--- src/rtl/qpsk_tx_pkg.sv ---
// rtl/qpsk_tx_pkg.sv - shared types and helpers for the QPSK TX repeater slice
package qpsk_tx_pkg;

    typedef enum logic [1:0] {
        EMPTY = 2'b01,
        SEND  = 2'b10
    } rep_state_t;

    // Zero repeats make no sense on the wire, so the count is forced into 1..max_rep.
    function automatic int clamp_rep(input int rep_cnt, input int max_rep);
        if (rep_cnt < 1) begin
            return 1;
        end else if (rep_cnt > max_rep) begin
            return max_rep;
        end
        return rep_cnt;
    endfunction

endpackage

--- src/rtl/axis_repeater_v2_if.sv ---
// rtl/axis_repeater_v2_if.sv - AXI-Stream bundle used on both sides of the repeater
interface axis_repeater_v2_if #(
    parameter int DATA_W = 32
);
    logic [DATA_W-1:0] tdata;
    logic              tlast;
    logic              tvalid;
    logic              tready;

    modport master (output tdata, output tlast, output tvalid, input tready);
    modport slave  (input tdata, input tlast, input tvalid, output tready);
endinterface

--- src/rtl/axis_repeater_v2_slot.sv ---
// rtl/axis_repeater_v2_slot.sv - one word of storage (valid/data/last/repeat count)
module axis_word_slot #(
    parameter int DATA_W = 32,
    parameter int CNT_W  = 5
) (
    input  logic              clk,
    input  logic              reset_n,
    input  logic              load,
    input  logic              clear,
    input  logic [DATA_W-1:0] d_data,
    input  logic              d_last,
    input  logic [CNT_W-1:0]  d_r,
    output logic              valid,
    output logic [DATA_W-1:0] data,
    output logic              last,
    output logic [CNT_W-1:0]  r
);

    // load wins over clear so a slot can be emptied and refilled in one cycle.
    always_ff @(posedge clk or negedge reset_n) begin
        if (!reset_n) begin
            valid <= 1'b0;
            data  <= '0;
            last  <= 1'b0;
            r     <= '0;
        end else if (load) begin
            valid <= 1'b1;
            data  <= d_data;
            last  <= d_last;
            r     <= d_r;
        end else if (clear) begin
            valid <= 1'b0;
        end
    end

endmodule

--- src/rtl/axis_repeater_v2.sv ---
// rtl/axis_repeater_v2.sv - AXI-Stream sample repeater with per-word run-time count
// Optional REPEATER_ZERO_STUFF_EN: repeats 1..R-1 carry zero data instead of the sample.
module axis_repeater_v2
    import qpsk_tx_pkg::*;
#(
    parameter int DATA_W  = 32,
    parameter int MAX_REP = 16,
    parameter int CNT_W   = $clog2(MAX_REP + 1)
) (
    input  logic                 clk,
    input  logic                 reset_n,
    input  logic [CNT_W-1:0]     rep_cnt,
    axis_repeater_v2_if.slave    axis_in,
    axis_repeater_v2_if.master   axis_out,
    output logic [CNT_W-1:0]     rep_idx
);

    localparam logic [CNT_W-1:0] ONE = CNT_W'(1);

    rep_state_t state_q, state_d;
    logic [CNT_W-1:0] idx_d;
    logic [CNT_W-1:0] in_r;
    logic in_ready_q, in_hs, out_hs, last_beat;

    logic              cur_valid, cur_last;
    logic [DATA_W-1:0] cur_data;
    logic [CNT_W-1:0]  cur_r;
    logic              pend_valid, pend_last;
    logic [DATA_W-1:0] pend_data;
    logic [CNT_W-1:0]  pend_r;

    logic cur_load, cur_clear, cur_from_pend, pend_load, pend_clear;
    logic [DATA_W-1:0] cur_d_data;
    logic              cur_d_last;
    logic [CNT_W-1:0]  cur_d_r;

    assign in_r      = CNT_W'(clamp_rep(int'(rep_cnt), MAX_REP));
    assign in_hs     = axis_in.tvalid & in_ready_q;
    assign out_hs    = cur_valid & axis_out.tready;
    assign last_beat = (rep_idx == cur_r - ONE);

    assign cur_d_data = cur_from_pend ? pend_data : axis_in.tdata;
    assign cur_d_last = cur_from_pend ? pend_last : axis_in.tlast;
    assign cur_d_r    = cur_from_pend ? pend_r    : in_r;

    axis_word_slot #(.DATA_W(DATA_W), .CNT_W(CNT_W)) u_cur (
        .clk(clk), .reset_n(reset_n), .load(cur_load), .clear(cur_clear),
        .d_data(cur_d_data), .d_last(cur_d_last), .d_r(cur_d_r),
        .valid(cur_valid), .data(cur_data), .last(cur_last), .r(cur_r)
    );

    axis_word_slot #(.DATA_W(DATA_W), .CNT_W(CNT_W)) u_pend (
        .clk(clk), .reset_n(reset_n), .load(pend_load), .clear(pend_clear),
        .d_data(axis_in.tdata), .d_last(axis_in.tlast), .d_r(in_r),
        .valid(pend_valid), .data(pend_data), .last(pend_last), .r(pend_r)
    );

    always_ff @(posedge clk or negedge reset_n) begin
        if (!reset_n) begin
            state_q    <= EMPTY;
            rep_idx    <= '0;
            in_ready_q <= 1'b1;
        end else begin
            state_q    <= state_d;
            rep_idx    <= idx_d;
            in_ready_q <= !(pend_load | (pend_valid & !pend_clear));
        end
    end

    always_comb begin
        state_d       = state_q;
        idx_d         = rep_idx;
        cur_load      = 1'b0;
        cur_clear     = 1'b0;
        cur_from_pend = 1'b0;
        pend_load     = 1'b0;
        pend_clear    = 1'b0;
        case (state_q)
            EMPTY: begin
                if (in_hs) begin
                    cur_load = 1'b1;
                    idx_d    = '0;
                    state_d  = SEND;
                end
            end
            SEND: begin
                if (out_hs && last_beat) begin
                    idx_d = '0;
                    if (pend_valid) begin
                        cur_load      = 1'b1;
                        cur_from_pend = 1'b1;
                        pend_clear    = 1'b1;
                        pend_load     = in_hs;
                    end else if (in_hs) begin
                        cur_load = 1'b1;
                    end else begin
                        cur_clear = 1'b1;
                        state_d   = EMPTY;
                    end
                end else begin
                    if (out_hs) begin
                        idx_d = rep_idx + ONE;
                    end
                    pend_load = in_hs;
                end
            end
            default: begin
                state_d = EMPTY;
            end
        endcase
    end

    assign axis_in.tready  = in_ready_q;
    assign axis_out.tvalid = cur_valid;
    assign axis_out.tlast  = cur_last & last_beat;
`ifdef REPEATER_ZERO_STUFF_EN
    assign axis_out.tdata  = (rep_idx == '0) ? cur_data : '0;
`else
    assign axis_out.tdata  = cur_data;
`endif

endmodule
--- src/flat_wrapper.sv ---
// flat-port wrapper written by rule: the top's interface ports become plain ports
module axis_repeater_v2_flat import qpsk_tx_pkg::*;
#(
    parameter int DATA_W  = 32,
    parameter int MAX_REP = 16,
    parameter int CNT_W   = $clog2(MAX_REP + 1)
)
  (clk, reset_n, rep_cnt, rep_idx, axis_in_tdata, axis_in_tlast, axis_in_tvalid, axis_in_tready, axis_out_tdata, axis_out_tlast, axis_out_tvalid, axis_out_tready);
  axis_repeater_v2_if #(.DATA_W(DATA_W)) axis_in_i ();
  axis_repeater_v2_if #(.DATA_W(DATA_W)) axis_out_i ();
  input  logic clk;
  input  logic reset_n;
  input  logic [CNT_W-1:0] rep_cnt;
  output logic [CNT_W-1:0] rep_idx;
  input wire logic [$bits(axis_in_i.tdata)-1:0] axis_in_tdata;
  input wire logic [$bits(axis_in_i.tlast)-1:0] axis_in_tlast;
  input wire logic [$bits(axis_in_i.tvalid)-1:0] axis_in_tvalid;
  output wire logic [$bits(axis_in_i.tready)-1:0] axis_in_tready;
  output wire logic [$bits(axis_out_i.tdata)-1:0] axis_out_tdata;
  output wire logic [$bits(axis_out_i.tlast)-1:0] axis_out_tlast;
  output wire logic [$bits(axis_out_i.tvalid)-1:0] axis_out_tvalid;
  input wire logic [$bits(axis_out_i.tready)-1:0] axis_out_tready;
  assign axis_in_i.tdata = axis_in_tdata;
  assign axis_in_i.tlast = axis_in_tlast;
  assign axis_in_i.tvalid = axis_in_tvalid;
  assign axis_in_tready = axis_in_i.tready;
  assign axis_out_tdata = axis_out_i.tdata;
  assign axis_out_tlast = axis_out_i.tlast;
  assign axis_out_tvalid = axis_out_i.tvalid;
  assign axis_out_i.tready = axis_out_tready;
  axis_repeater_v2 #(.DATA_W(DATA_W), .MAX_REP(MAX_REP), .CNT_W(CNT_W)) u_core (.clk(clk), .reset_n(reset_n), .rep_cnt(rep_cnt), .axis_in(axis_in_i), .axis_out(axis_out_i), .rep_idx(rep_idx));
endmodule
--- config.mk ---
export PLATFORM = ihp-sg13g2
export DESIGN_NAME = axis_repeater_v2_flat
export DESIGN_NICKNAME = d
export VERILOG_FILES = /design/src/rtl/qpsk_tx_pkg.sv /design/src/rtl/axis_repeater_v2_if.sv /design/src/rtl/axis_repeater_v2_slot.sv /design/src/rtl/axis_repeater_v2.sv /design/src/flat_wrapper.sv
export SDC_FILE = /design/constraint.sdc
export NUM_CORES = 1
export LEC_CHECK = 0
export BUFFER_PORTS_ARGS = -buffer_cell sg13g2_buf_4
export CORE_AREA = 18 18 132 135
export CTS_CLUSTER_SIZE = 5
export DETAILED_ROUTE_END_ITERATION = 10
export DIE_AREA = 0 0 150 153
export PLACE_DENSITY = 0.84
export SLEW_MARGIN = 5
export SYNTH_ARGS = -nofsm -noshare
export SYNTH_HDL_FRONTEND = slang
export SYNTH_HIERARCHICAL = 1
export SYNTH_SLANG_ARGS = --single-unit
--- constraint.sdc ---
create_clock -name clk -period 3.5 [get_ports clk]
set_clock_uncertainty 0.05 [all_clocks]
set_input_delay 0.7 -clock clk [delete_from_list [all_inputs] [get_ports clk]]
set_output_delay 0.7 -clock clk [all_outputs]
set_load 0.1 [all_outputs]
[Word-level counts from Yosys, hierarchy flattened]
Index checks and enable logic that the tools add are counted.
Cells by class
  add/sub/neg operators: 2
  order comparisons: 2
  eq/ne operators: 8
  multiplexer cells: 35
  bitwise gates (word level): 5
  reduce and logical (&&, ||, !) cells: 8
Operator list (count)
  $mux 5: 7
  $mux 32: 1
  $mux 1: 20
  $pmux 5 s2: 1
  $mux 2: 4
  $reduce_bool 2->1: 3
  $add 5x1->5 const B: 1
  $eq 5x5->1: 1
  $gt 5x5->1 const B: 1
  $lt 5x1->1 const B: 1
  $sub 5x1->5 const B: 1
  $and 1x1->1: 4
  $ne 2x1->1 const B: 2
  $ne 2x2->1 const B: 2
  $pmux 2 s2: 1
  $reduce_and 4->1: 1
  $ne 3x1->1 const B: 1
  $reduce_and 3->1: 1
  $eq 2x1->1 const B: 1
  $eq 2x2->1 const B: 1
  $logic_not 1->1: 2
  $pmux 1 s2: 1
  $logic_and 1x1->1: 1
  $or 1x1->1: 1
Word-level totals
  flip-flop bits (word level): 86
  input port bits: 42
  output and inout bits: 40
  logic and storage cells: 71

[Logic depth before layout (Yosys ltp)]
Gate-level depths: netlist of run 1.
  depth in word-level cells: 9
  depth in mapped cells: 10
  gate-level depth less buffers: 7

[By module]
The synthesis of run 1 kept the hierarchy.
By module, submodules not included
  axis_word_slot: times used 2, cells an instance 83, area each 2772.4 um2, seq. area each 1910.6 um2
  axis_repeater_v2: times used 1, cells an instance 128, area each 2052.0 um2, seq. area each 391.9 um2

[Worst setup path after synthesis of run 1]
Ideal clock, no wire load.
  kind: register to output
  from: register u_core.rep_idx[1]
  to: output port axis_out_tlast
  arrival: 1950 ps
  required time: 2750 ps
  slack: 800 ps
  cell stages (with the launch flop): 6
  buffers on the path: 1
  cells stage by stage: dfrbpq_1 > xnor2_1 > a221oi_1 > or2_1 > buf_1 > nor3_1
On the way
  longest elaborated chain between the ends: 2
RTL lines
  from (decl): RTL line axis_repeater_v2.sv:15  | output logic [CNT_W-1:0] rep_idx
  from (signal assigned): RTL line axis_repeater_v2.sv:65  | rep_idx <= idx_d;
  $eq 5x5->1: RTL line axis_repeater_v2.sv:40  | assign last_beat = (rep_idx == cur_r - ONE);
  $and 1x1->1: RTL line axis_repeater_v2.sv:115  | assign axis_out.tlast = cur_last & last_beat;
  to (decl): RTL line flat_wrapper.sv:20  | output wire logic [$bits(axis_out_i.tlast)-1:0] axis_out_tlast;
No other way between the ends.

[Final worst setup path of run 1]
  from: register u_core.rep_idx[4]
  to: register u_core.u_pend.data[7]
On the way
  longest elaborated chain between the ends: 4
RTL lines
  $eq 5x5->1: RTL line axis_repeater_v2.sv:40
  $logic_and 1x1->1: RTL line axis_repeater_v2.sv:87  | if (out_hs && last_beat) begin
  $mux 1: RTL line axis_repeater_v2.sv:87
  $mux 1: RTL line axis_repeater_v2.sv:78  | case (state_q)
  net u_core.pend_load: RTL line axis_repeater_v2.sv:32  | logic cur_load, cur_clear, cur_from_pend, pend_load, pend_clear;
  to (signal assigned): RTL line axis_repeater_v2_slot.sv:28  | data <= d_data;
  to (decl): RTL line axis_repeater_v2_slot.sv:14  | output logic [DATA_W-1:0] data,
The timed path passes the listed nets, and every way through them passes these cells.
A chain may end at the register's enable or synchronous reset.

==> impl_results.md, run 1 <==
- Post-Route Setup TNS: 0 ns
- Min Tclk post-route: about 2.2 ns
- Delay-heaviest family, CP: simple AND/OR/NAND/NOR gates
- Critical Path RT: between 3 and 4 ns
- Grt ovf: 0
- Fmax: approximately 460 MHz
- GP Congestion: between 0.5 and 0.6
- Ys Warns: 6
- CTS tree: built
- Setup ws final: between 1 and 1.5 ns
- Crit-path most repeated cell: buf_1
- Crit-path slowest cell: nor3_1
- Fin crit share: between 60% and 70%
- DRC violations left: 0
- Cells after Synth: between 200 and 300
- VDD IR-drop max: about 3100 uV
- Critical Path Max Stage Delay: 0.49 ns
- Crit Path Class: flop to flop
- Tapcells: 0
- Leak: roughly 0.32 uW
- Power density over the cells: 267 nW/um^2
- Post-Syn Nets: between 300 and 400
- Worst-case clock buffer depth: 2
- Status: finished with violations
- Clk pin slew, worst setup/hold paths: approximately 0.04 ns
- Main flop type after synthesis: dfrbpq_1
- Final HPWL DP: between 9000 and 10,000 microns
- Routed len/inst: between 20 and 30 microns
- Tot GR Track Use: 7.67%
- Total clock sinks: between 80 and 90
- Post-Syn Area: 7600 sq um
- Number of core rows: 30
- Largest net degree at the start of global routing: 17
- Drt first-iter violations: between 100 and 150
- DIE AREA: between 20,000 and 25,000 sq um
- Max-fanout violation count: 1
- Vias per inst: 6.22
- Share of cells above drive strength 1: ~31%
- Routed Antenna Nets: 0
- Post-Route WL: 12,300 microns
- Final Setup Violations: 0
- H-tree depth: 4
- Seq/Total Area, Yosys: 55.5%
- Skew-Pair Late Insertion Delay: between 0.3 and 0.4 ns
- Critical path cell sequence: xnor2_1 -> nor2b_1 -> a221oi_1 -> buf_1 -> nor4_1 -> nor3_1 -> buf_1 -> mux2_1
- Total Nets Final: roughly 450
- Synth unique cells: 31
- Post_cts resized: 0
- Post-CTS Setup Inserts: 0
- Top-area cell type share of the netlist area: between 50% and 60%
- Failing checks: fanout limit
- RSZ-0062 raised after global routing: false
- Flip-flop and latch count after synthesis: 86
- Pre-CTS WS: ~1.2 ns
- Syn_area_per_cell: ~26 sq um
- Antenna cell count: 0
- Buf+Inv Stages, Crit Path: 2
- Highest fanout seen on the critical path: 8
- Die Wd: roughly 150 microns
- Area Growth Syn to Fin: 18.1%
- Num CTS Buffers: 17
- CTS Hold Bufs: 0
- Worst slew pin tran: ~0.63 ns
- Initial cell density of the core: between 50% and 60%
- Crit path DAT: approximately 2.3 ns
- Vias: 2,595
- Top cells by area, synth: dfrbpq_1 55%, mux2_1 21%, mux2_2 7.1%, buf_16 4.2%, buf_8 1.6%
- Global-route wire length before repair: approximately 20,000 microns
- Max-capacitance violation count: 0
- Area leader, netlist: dfrbpq_1
- Final hold vios: 0
- Tightest Hold Check Type: flop to flop
- Final Max Slew Viols: 0
- Crit end category: flop
- Vias in the first global route: between 2,000 and 3,000
- IO Count: a little over 80
- DRT Pass-1 Iters: 4
- Area of the core: 12,900 sq um
- Port bufs: 81
- Rel. slew slack: around 75%
- Initial antenna violation count: 0
- Root buf cell: buf_4
- Die Ht: about 150 microns
- Setup crit start kind: flop
-- worst paths after layout --
path,from,to,slack [ns],cells after the start
setup / recovery,u_core/rep_idx[4]$_DFFE_PN0P_,u_core/u_pend/data[7]$_DFFE_PN0P_,1.32,8
hold / removal,u_core/u_cur/data[3]$_DFFE_PN0P_,u_core/u_cur/data[3]$_DFFE_PN0P_,0.27,1
setup reg to reg,u_core/rep_idx[4]$_DFFE_PN0P_,u_core/u_pend/data[7]$_DFFE_PN0P_,1.32,8
hold reg to reg,u_core/u_cur/data[3]$_DFFE_PN0P_,u_core/u_cur/data[3]$_DFFE_PN0P_,0.27,1
max in group asynchronous,reset_n,u_core/axis_in.tready$_DFF_PN1_,2.08,4
min in group asynchronous,reset_n,u_core/u_pend/data[12]$_DFFE_PN0P_,0.51,1
-- routing by layer --
| layer | share of wire (%) | wire, microns | track usage [%] | up-vias |
|---|---|---|---|---|
| Metal2 | 56 | 6830 | 19.8 | 1166 |
| Metal5 | 0.20 | 25 | 0 | - |
| Metal4 | 2.4 | 294 | 0 | 6 |
| Metal1 | - | - | - | 1371 |
| Metal3 | 42 | 5140 | 11.6 | 52 |
-- logic make-up (layout without fill, tap and decap cells) --
family                    Yosys count  after routing  synth area share (%)
DFF                                86             86                  55.5
and+or+nand+nor                    52             52                  6.57
buffers and inverters              21            144                  6.95
AOI/OAI and AO/OA                  16             16                  2.20
xor gates and xnor gates            5              5                 0.955
muxes                             114            114                  27.9
-- layout by cell type, fill, tap and decap left out --
cell type	count
nor2b_1	7
a21o_1	2
buf_4	82
nand2_1	6
xnor2_1	4
nand2b_2	1
a21oi_1	5
or3_1	2
and2_1	4
or2_1	3
and4_2	1
a221oi_1	2
inv_1	15
buf_8	16
nor3_1	7
nor4_1	10
nor3_2	1
and4_1	1
a22oi_1	2
buf_1	30
nand3_1	1
nor2_1	7
inv_16	1
mux2_1	87
o21ai_1	5
nand2b_1	1
dfrbpq_1	86
mux2_2	27
xor2_1	1
-- flip-flops by register name (all words and copies together), names as in the netlist --
register,flops
u_core/axis_in.tready,1
u_core/rep_idx,5
u_core/state_q,2
u_core/u_cur/data,32
u_core/u_cur/last,1
u_core/u_cur/r,5
u_core/u_cur/valid,1
u_core/u_pend/data,32
u_core/u_pend/last,1
u_core/u_pend/r,5
u_core/u_pend/valid,1
-- cell usage after synthesis, types with 2 or more instances --
cell	instances
mux2_1	87
dfrbpq_1	86
mux2_2	27
nor4_1	10
buf_16	7
nor2_1	7
nor2b_1	7
nor3_1	7
nand2_1	6
a21oi_1	5
buf_8	5
inv_1	5
o21ai_1	5
and2_1	4
xnor2_1	4
or2_1	3
a21o_1	2
a221oi_1	2
a22oi_1	2
or3_1	2
-- power breakdown --
part	total, uW	switching (uW)	internal [uW]
sequential	1600	56.1	1550
clock	603	250	353
combinational	184	58.0	126
total	2390	364	2030
-- stage by stage --
stage	instances	util, %	total power [uW]	hold slack [ns]	instance area, sq um
after floorplan	294	-	1730	0.249	7600
after global placement	390	66.1	1790	0.259	8520
final	417	69.5	2390	0.269	8970
after CTS	417	69.5	2410	0.272	8970
after detailed placement	390	66.1	1800	0.260	8520
after global routing	417	69.5	2470	0.278	8970
-- layout make-up --
class / count / area (sq um)
clock buffers: 17 / 392
clock inverters: 10 / 54.4
fillers: 556 / 3930
inverters: 6 / 61.7
multi-input cells: 187 / 2860
flip-flops and latches: 86 / 4210
repair buffers: 111 / 1390
No activity file was read; power rests on OpenSTA's default activity.
==> run 2: changes to the inputs <==
Settings changed: CORE_AREA 18 18 132 135 to 18 18 143 146, DIE_AREA 0 0 150 153 to 0 0 161 164, PLACE_DENSITY 0.84 to 0.74.
Clock period 3.5 ns to 1.8 ns, I/O delays scaled along.
==> run 2 against run 1 <==
Against the previous run: the flow still finishes with violations (fanout limit); sequential power is 95% higher; sequential cell count unchanged; non-clock buffer count grew 13; power increased by 94%; via count rose by 0.39%; clock-buffer cell count unchanged; global-route usage down 0.92 points; combinational power up 95%; largest cell class unchanged; largest power group unchanged; highest routed layer is now Metal4.
==> impl_results.md, run 2 (synthesis gave the netlist of run 1 again) <==
- Status: finished with violations
- Failing checks: fanout limit
- Leak: around 0.48 uW
- Sw Share: around 15%
- GP Congestion: 0.505
- Tightest Hold Check Type: primary input to flop
- Largest regs: u_core/u_cur/data: 32 flops, u_core/u_pend/data: 32 flops
- Vias per inst: just over 6
- Fillers: about 750
- DIE AREA: 26,400 sq um
- Final Setup Violations: 0
- Clock Power Share: approximately a quarter
- Root buf cell: buf_4
- Power density over the cells: 505 nW/um^2
- Buf+Inv Stages, Crit Path: 1
- Tot GR Track Use: 6.75%
- Skew-Pair Late Insertion Delay: about 0.33 ns
- Crit-path slowest cell: dfrbpq_2
- Die Wd: between 150 and 200 microns
- Pint: approximately 3900 uW
- Initial antenna violation count: 0
- Largest net degree at the start of global routing: 17
- Most common cell after layout, fill and taps aside: mux2_1
- IO Count: 82
- Crit end category: primary output
- Crit Path Class: flop to primary output
- Total Nets Final: roughly 460
- DRT Pass-1 Iters: 4
- Total clock sinks: 86
- VDD IR-drop max: about 10,000 uV
- Critical Path Max Stage Delay: between 0.2 and 0.25 ns
- Logic pwr share: 7.7%
- Vias: about 2,600
- Delay-heaviest family, CP: simple AND/OR/NAND/NOR gates
- Final Max Slew Viols: 0
- Fmax: 589 MHz
- Rel. slew slack: 90.9%
- Finished Layout Cells: 430
- Min Tclk post-route: between 1.5 and 2 ns
- Max-fanout violation count: 1
- Register share of total power: between 60% and 70%
- Routed len/inst: roughly 29 microns
- Final HPWL DP: 9510 microns
- Num CTS Buffers: 17
- CTS tree: built
- Port bufs: 81
- Reg-to-reg setup timing slack: around 0.15 ns
- Post-Route WL: 12,400 microns
- Metal4 wire length: approximately 90 microns
- Area of the core: 15,500 sq um
- DRC violations left: 0
- Final hold vios: 0
- Die Ht: 164 microns
- Drt first-iter violations: 124
- Initial cell density of the core: around half
- Critical Path RT: approximately 1.4 ns
- Routed Antenna Nets: 0
- Clk pin slew, worst setup/hold paths: approximately 0.04 ns
- Global-route wire length before repair: around 20,000 microns
- Highest fanout seen on the critical path: 8
- Area Growth Syn to Fin: 21.0%
- Share of cells above drive strength 1: ~36%
- Inst Count DP: 401
- Metal3 WL post-DR: 5190 microns
- H-tree depth: 4
- Grt ovf: 0
- Max-capacitance violation count: 0
- Worst slew pin tran: roughly 0.23 ns
- Critical path cell sequence: nor2b_1 -> a221oi_1 -> or2_2 -> nor3_2 -> buf_8
- Setup crit start kind: flop
- Antenna cell count: 0
- Psw: between 600 and 700 uW
- Vias in the first global route: 2,901
- Worst-case clock buffer depth: 2
- Wl on Metal2: just over 7000 microns
- Final core utilization: roughly 59%
- Most frequent cells in the layout: 87 x mux2_1, 84 x buf_4, 78 x dfrbpq_1
- Tapcells: 0
- Post-Route Setup TNS: 0 ns
- Number of core rows: 33
- Fin crit share: between 90% and 100%
- Crit path DAT: around 1.3 ns
## run 2: cell types whose count changed in the layout (fill, tap and decap cells not counted), sizes merged
cell  delta
buf     +13
## run 2: routing by layer
metal   GRT usage [%]  share of wire, %  vias to the layer above
Metal1              -                 -                     1398
Metal2           17.9                57                     1185
Metal5              0                 0                        -
Metal4              0              0.71                        0
Metal3           10.1                42                       22
## run 2: final timing paths
check / start / to / cells after the start
max: u_core/u_cur/r[1]$_DFFE_PN0P_ / axis_out_tlast / 5
min: axis_in_tdata[26] / u_core/u_pend/data[26]$_DFFE_PN0P_ / 2
max reg2reg: u_core/rep_idx[4]$_DFFE_PN0P_ / u_core/u_cur/data[31]$_DFFE_PN0P_ / 9
min reg2reg: u_core/u_pend/data[19]$_DFFE_PN0P_ / u_core/u_pend/data[19]$_DFFE_PN0P_ / 1
max in group asynchronous: reset_n / u_core/u_pend/r[1]$_DFFE_PN0P_ / 3
min in group asynchronous: reset_n / u_core/u_pend/valid$_DFFE_PN0P_ / 1
## run 2: area by class of cell
class | instances | area, sq um | area share, %
clock inverter | 10 | 54.4 | 0.592
inverter | 6 | 61.7 | 0.671
clock buffer | 17 | 392 | 4.26
timing repair buffer | 124 | 1570 | 17.1
multi-input combinational | 187 | 2890 | 31.4
sequential | 86 | 4230 | 46.0
## run 2: metrics by stage
stage          hold WS (ns)  total power, uW  setup WS, ns  instance area (sq um)
2_1_floorplan         0.249             3360        0.0452                   7620
3_3_place_gp          0.258             3480         0.112                   8700
3_5_place_dp          0.261             3500         0.111                   8700
4_1_cts               0.153             4680       0.00110                   9150
5_1_grt               0.132             4810      -0.00561                   9190
6_report              0.172             4650         0.102                   9190
## run 2: power by group through the flow
stage               clock network, uW  logic, uW  registers (uW)
CTS                              1190        364            3120
detailed placement                  0        358            3150
finish                           1170        358            3120
global placement                    0        349            3130
global route                     1270        393            3150
floorplan                           0        249            3110
## run 2: timing repair
action / in CTS / in global routing
endpoints found under the setup margin: 1 / 18
hold buffers: 0 / 0
gates cloned: 0 / 0
setup buffers: 0 / 2
resized for setup: 2 / 6
pin swaps: 0 / 2
==> run 3: changes to the inputs <==
Settings changed: RECOVER_POWER from default to 100.
==> run 3 against run 2 <==
Against the previous run: the run still ends with fanout limit unresolved; final area decreased by 3.6%; hold slack about the same; global-route usage unchanged; non-clock buffer count unchanged; final cell count unchanged; core utilization decreased by 2.1 points; critical path depth unchanged; setup slack got worse by 0.010 ns; critical path type unchanged; largest power group unchanged.
==> impl_results.md, run 3 (synthesis gave the netlist of run 1 again) <==
- Final hold vios: 0
- Post-Route Setup TNS: 0 ns
- Cell Area, Placed: approximately 8700 sq um
- Tot GR Track Use: under 10%
- Drt first-iter violations: 113
- Skew-Pair Late Insertion Delay: between 0.3 and 0.4 ns
- Worst hold margin: approximately 0.17 ns
- Num CTS Buffers: 17
- Most common cell after layout, fill and taps aside: mux2_1
- Vias in the first global route: 2,901
- Area of the core: about 16,000 sq um
- Antenna cell count: 0
- VDD IR-drop max: between 10,000 and 15,000 uV
- Power density over the cells: between 500 and 600 nW/um^2
- Setup crit start kind: flop
- Rel. slew slack: slightly above 80%
- Final instance area: 8860 sq um
- DIE AREA: ~26,000 sq um
- Worst slew pin tran: about 0.45 ns
- GP Congestion: around 0.5
- Min Tclk post-route: 1.71 ns
- Worst R2R Path Depth: 9
- Final Setup Violations: 0
- Final HPWL DP: about 9500 microns
- Global-route wire length before repair: a little under 20,000 microns
- Initial antenna violation count: 0
- Initial cell density of the core: between 40% and 50%
- Grt ovf: 0
- Area Growth Syn to Fin: 16.7%
- Final Max Slew Viols: 0
- Worst-case clock buffer depth: 2
- Die Ht: between 150 and 200 microns
- Max-capacitance violation count: 0
- DRT Pass-1 Iters: 4
- Root buf cell: buf_4
- Most frequent cells in the layout: 87 x mux2_1, 78 x dfrbpq_1, 69 x buf_1
- Total power: between 4000 and 5000 uW
- Leak: approximately 0.48 uW
- Failing checks: fanout limit
- Clk pin slew, worst setup/hold paths: approximately 0.040 ns
- Port bufs: between 80 and 90
- Critical Path RT: about 1.4 ns
- CTS tree: built
- Status: finished with violations
- Tapcells: 0
- Number of core rows: 33
- DRC violations left: 0
- Largest net degree at the start of global routing: 17
- Crit end category: primary output
- Share of cells above drive strength 1: about a quarter
- Tightest Hold Check Type: primary input to flop
- Vias per inst: roughly 6
- Routed Antenna Nets: 0
- Crit path DAT: 1.30 ns
- Largest regs: u_core/u_cur/data: 32 flops, u_core/u_pend/data: 32 flops
- Crit Path Class: flop to primary output
- Worst hold path depth: 2
- Total Nets Final: 464
- Routed len/inst: about 29 microns
- IO Count: 82
- Vias: ~2,600
- Die Wd: 161 microns
- Max-fanout violation count: 1
- H-tree depth: 4
- Post-Route WL: 12,400 microns
- Total clock sinks: 86
- Final core utilization: around 57%
- CTS Hold Bufs: 0
- Fillers: just under 800
- Fmax: 585 MHz
- Fin crit share: 94.9%
- Highest fanout seen on the critical path: 8
==> run 3: routing by layer <==
| layer | track usage [%] | vias to the layer above | wire [microns] |
|---|---|---|---|
| Metal5 | 0 | - | 0 |
| Metal4 | 0 | 0 | 44 |
| Metal3 | 10.1 | 18 | 5210 |
| Metal2 | 17.9 | 1191 | 7120 |
| Metal1 | - | 1398 | - |
==> run 3: power breakdown <==
| group | internal, uW | total [uW] | switching (uW) |
|---|---|---|---|
| combinational | 246 | 357 | 111 |
| sequential | 3010 | 3120 | 107 |
| clock | 686 | 1170 | 482 |
| total | 3940 | 4640 | 700 |
==> run 3: critical path, cell delays in order, from the launching register on <==
cell and delay, ns:
dfrbpq_2 0.23, nor2b_1 0.12, a221oi_1 0.11, or2_2 0.22, nor3_2 0.16, buf_8 0.14
==> run 3: worst paths after layout <==
| kind | end | from | slack [ns] |
|---|---|---|---|
| worst min-delay path | u_core/u_pend/data[26]$_DFFE_PN0P_ | axis_in_tdata[26] | 0.17 |
| worst min register to register | u_core/u_cur/data[7]$_DFFE_PN0P_ | u_core/u_cur/data[7]$_DFFE_PN0P_ | 0.26 |
| min in group asynchronous | u_core/u_pend/valid$_DFFE_PN0P_ | reset_n | 0.31 |
| worst max-delay path | axis_out_tlast | u_core/u_cur/r[1]$_DFFE_PN0P_ | 0.09 |
| worst max register to register | u_core/u_pend/r[2]$_DFFE_PN0P_ | u_core/rep_idx[4]$_DFFE_PN0P_ | 0.14 |
| max in group asynchronous | u_core/u_pend/r[1]$_DFFE_PN0P_ | reset_n | 0.87 |
==> run 3: stage by stage <==
step,setup slack [ns],instances
6_report,0.0911,430
4_1_cts,0.00110,428
3_5_place_dp,0.111,401
5_1_grt,-0.00559,430
3_3_place_gp,0.112,401
2_1_floorplan,0.0452,294
==> run 3: final cells by class <==
type / count / area (sq um) / area share [%]
Timing Repair Buffer: 124 / 1250 / 14.1
Multi-Input combinational cell: 187 / 2880 / 32.4
Sequential cell: 86 / 4230 / 47.7
Clock inverter: 10 / 54.4 / 0.614
Inverter: 6 / 61.7 / 0.696
Clock buffer: 17 / 392 / 4.42
==> run 3: repair_timing <==
| item | CTS | global route |
|---|---|---|
| resized for setup | 2 | 6 |
| setup endpoints to repair | 1 | 18 |
| setup buffers | 0 | 2 |
| gates cloned | 0 | 0 |
| pin swaps | 0 | 2 |
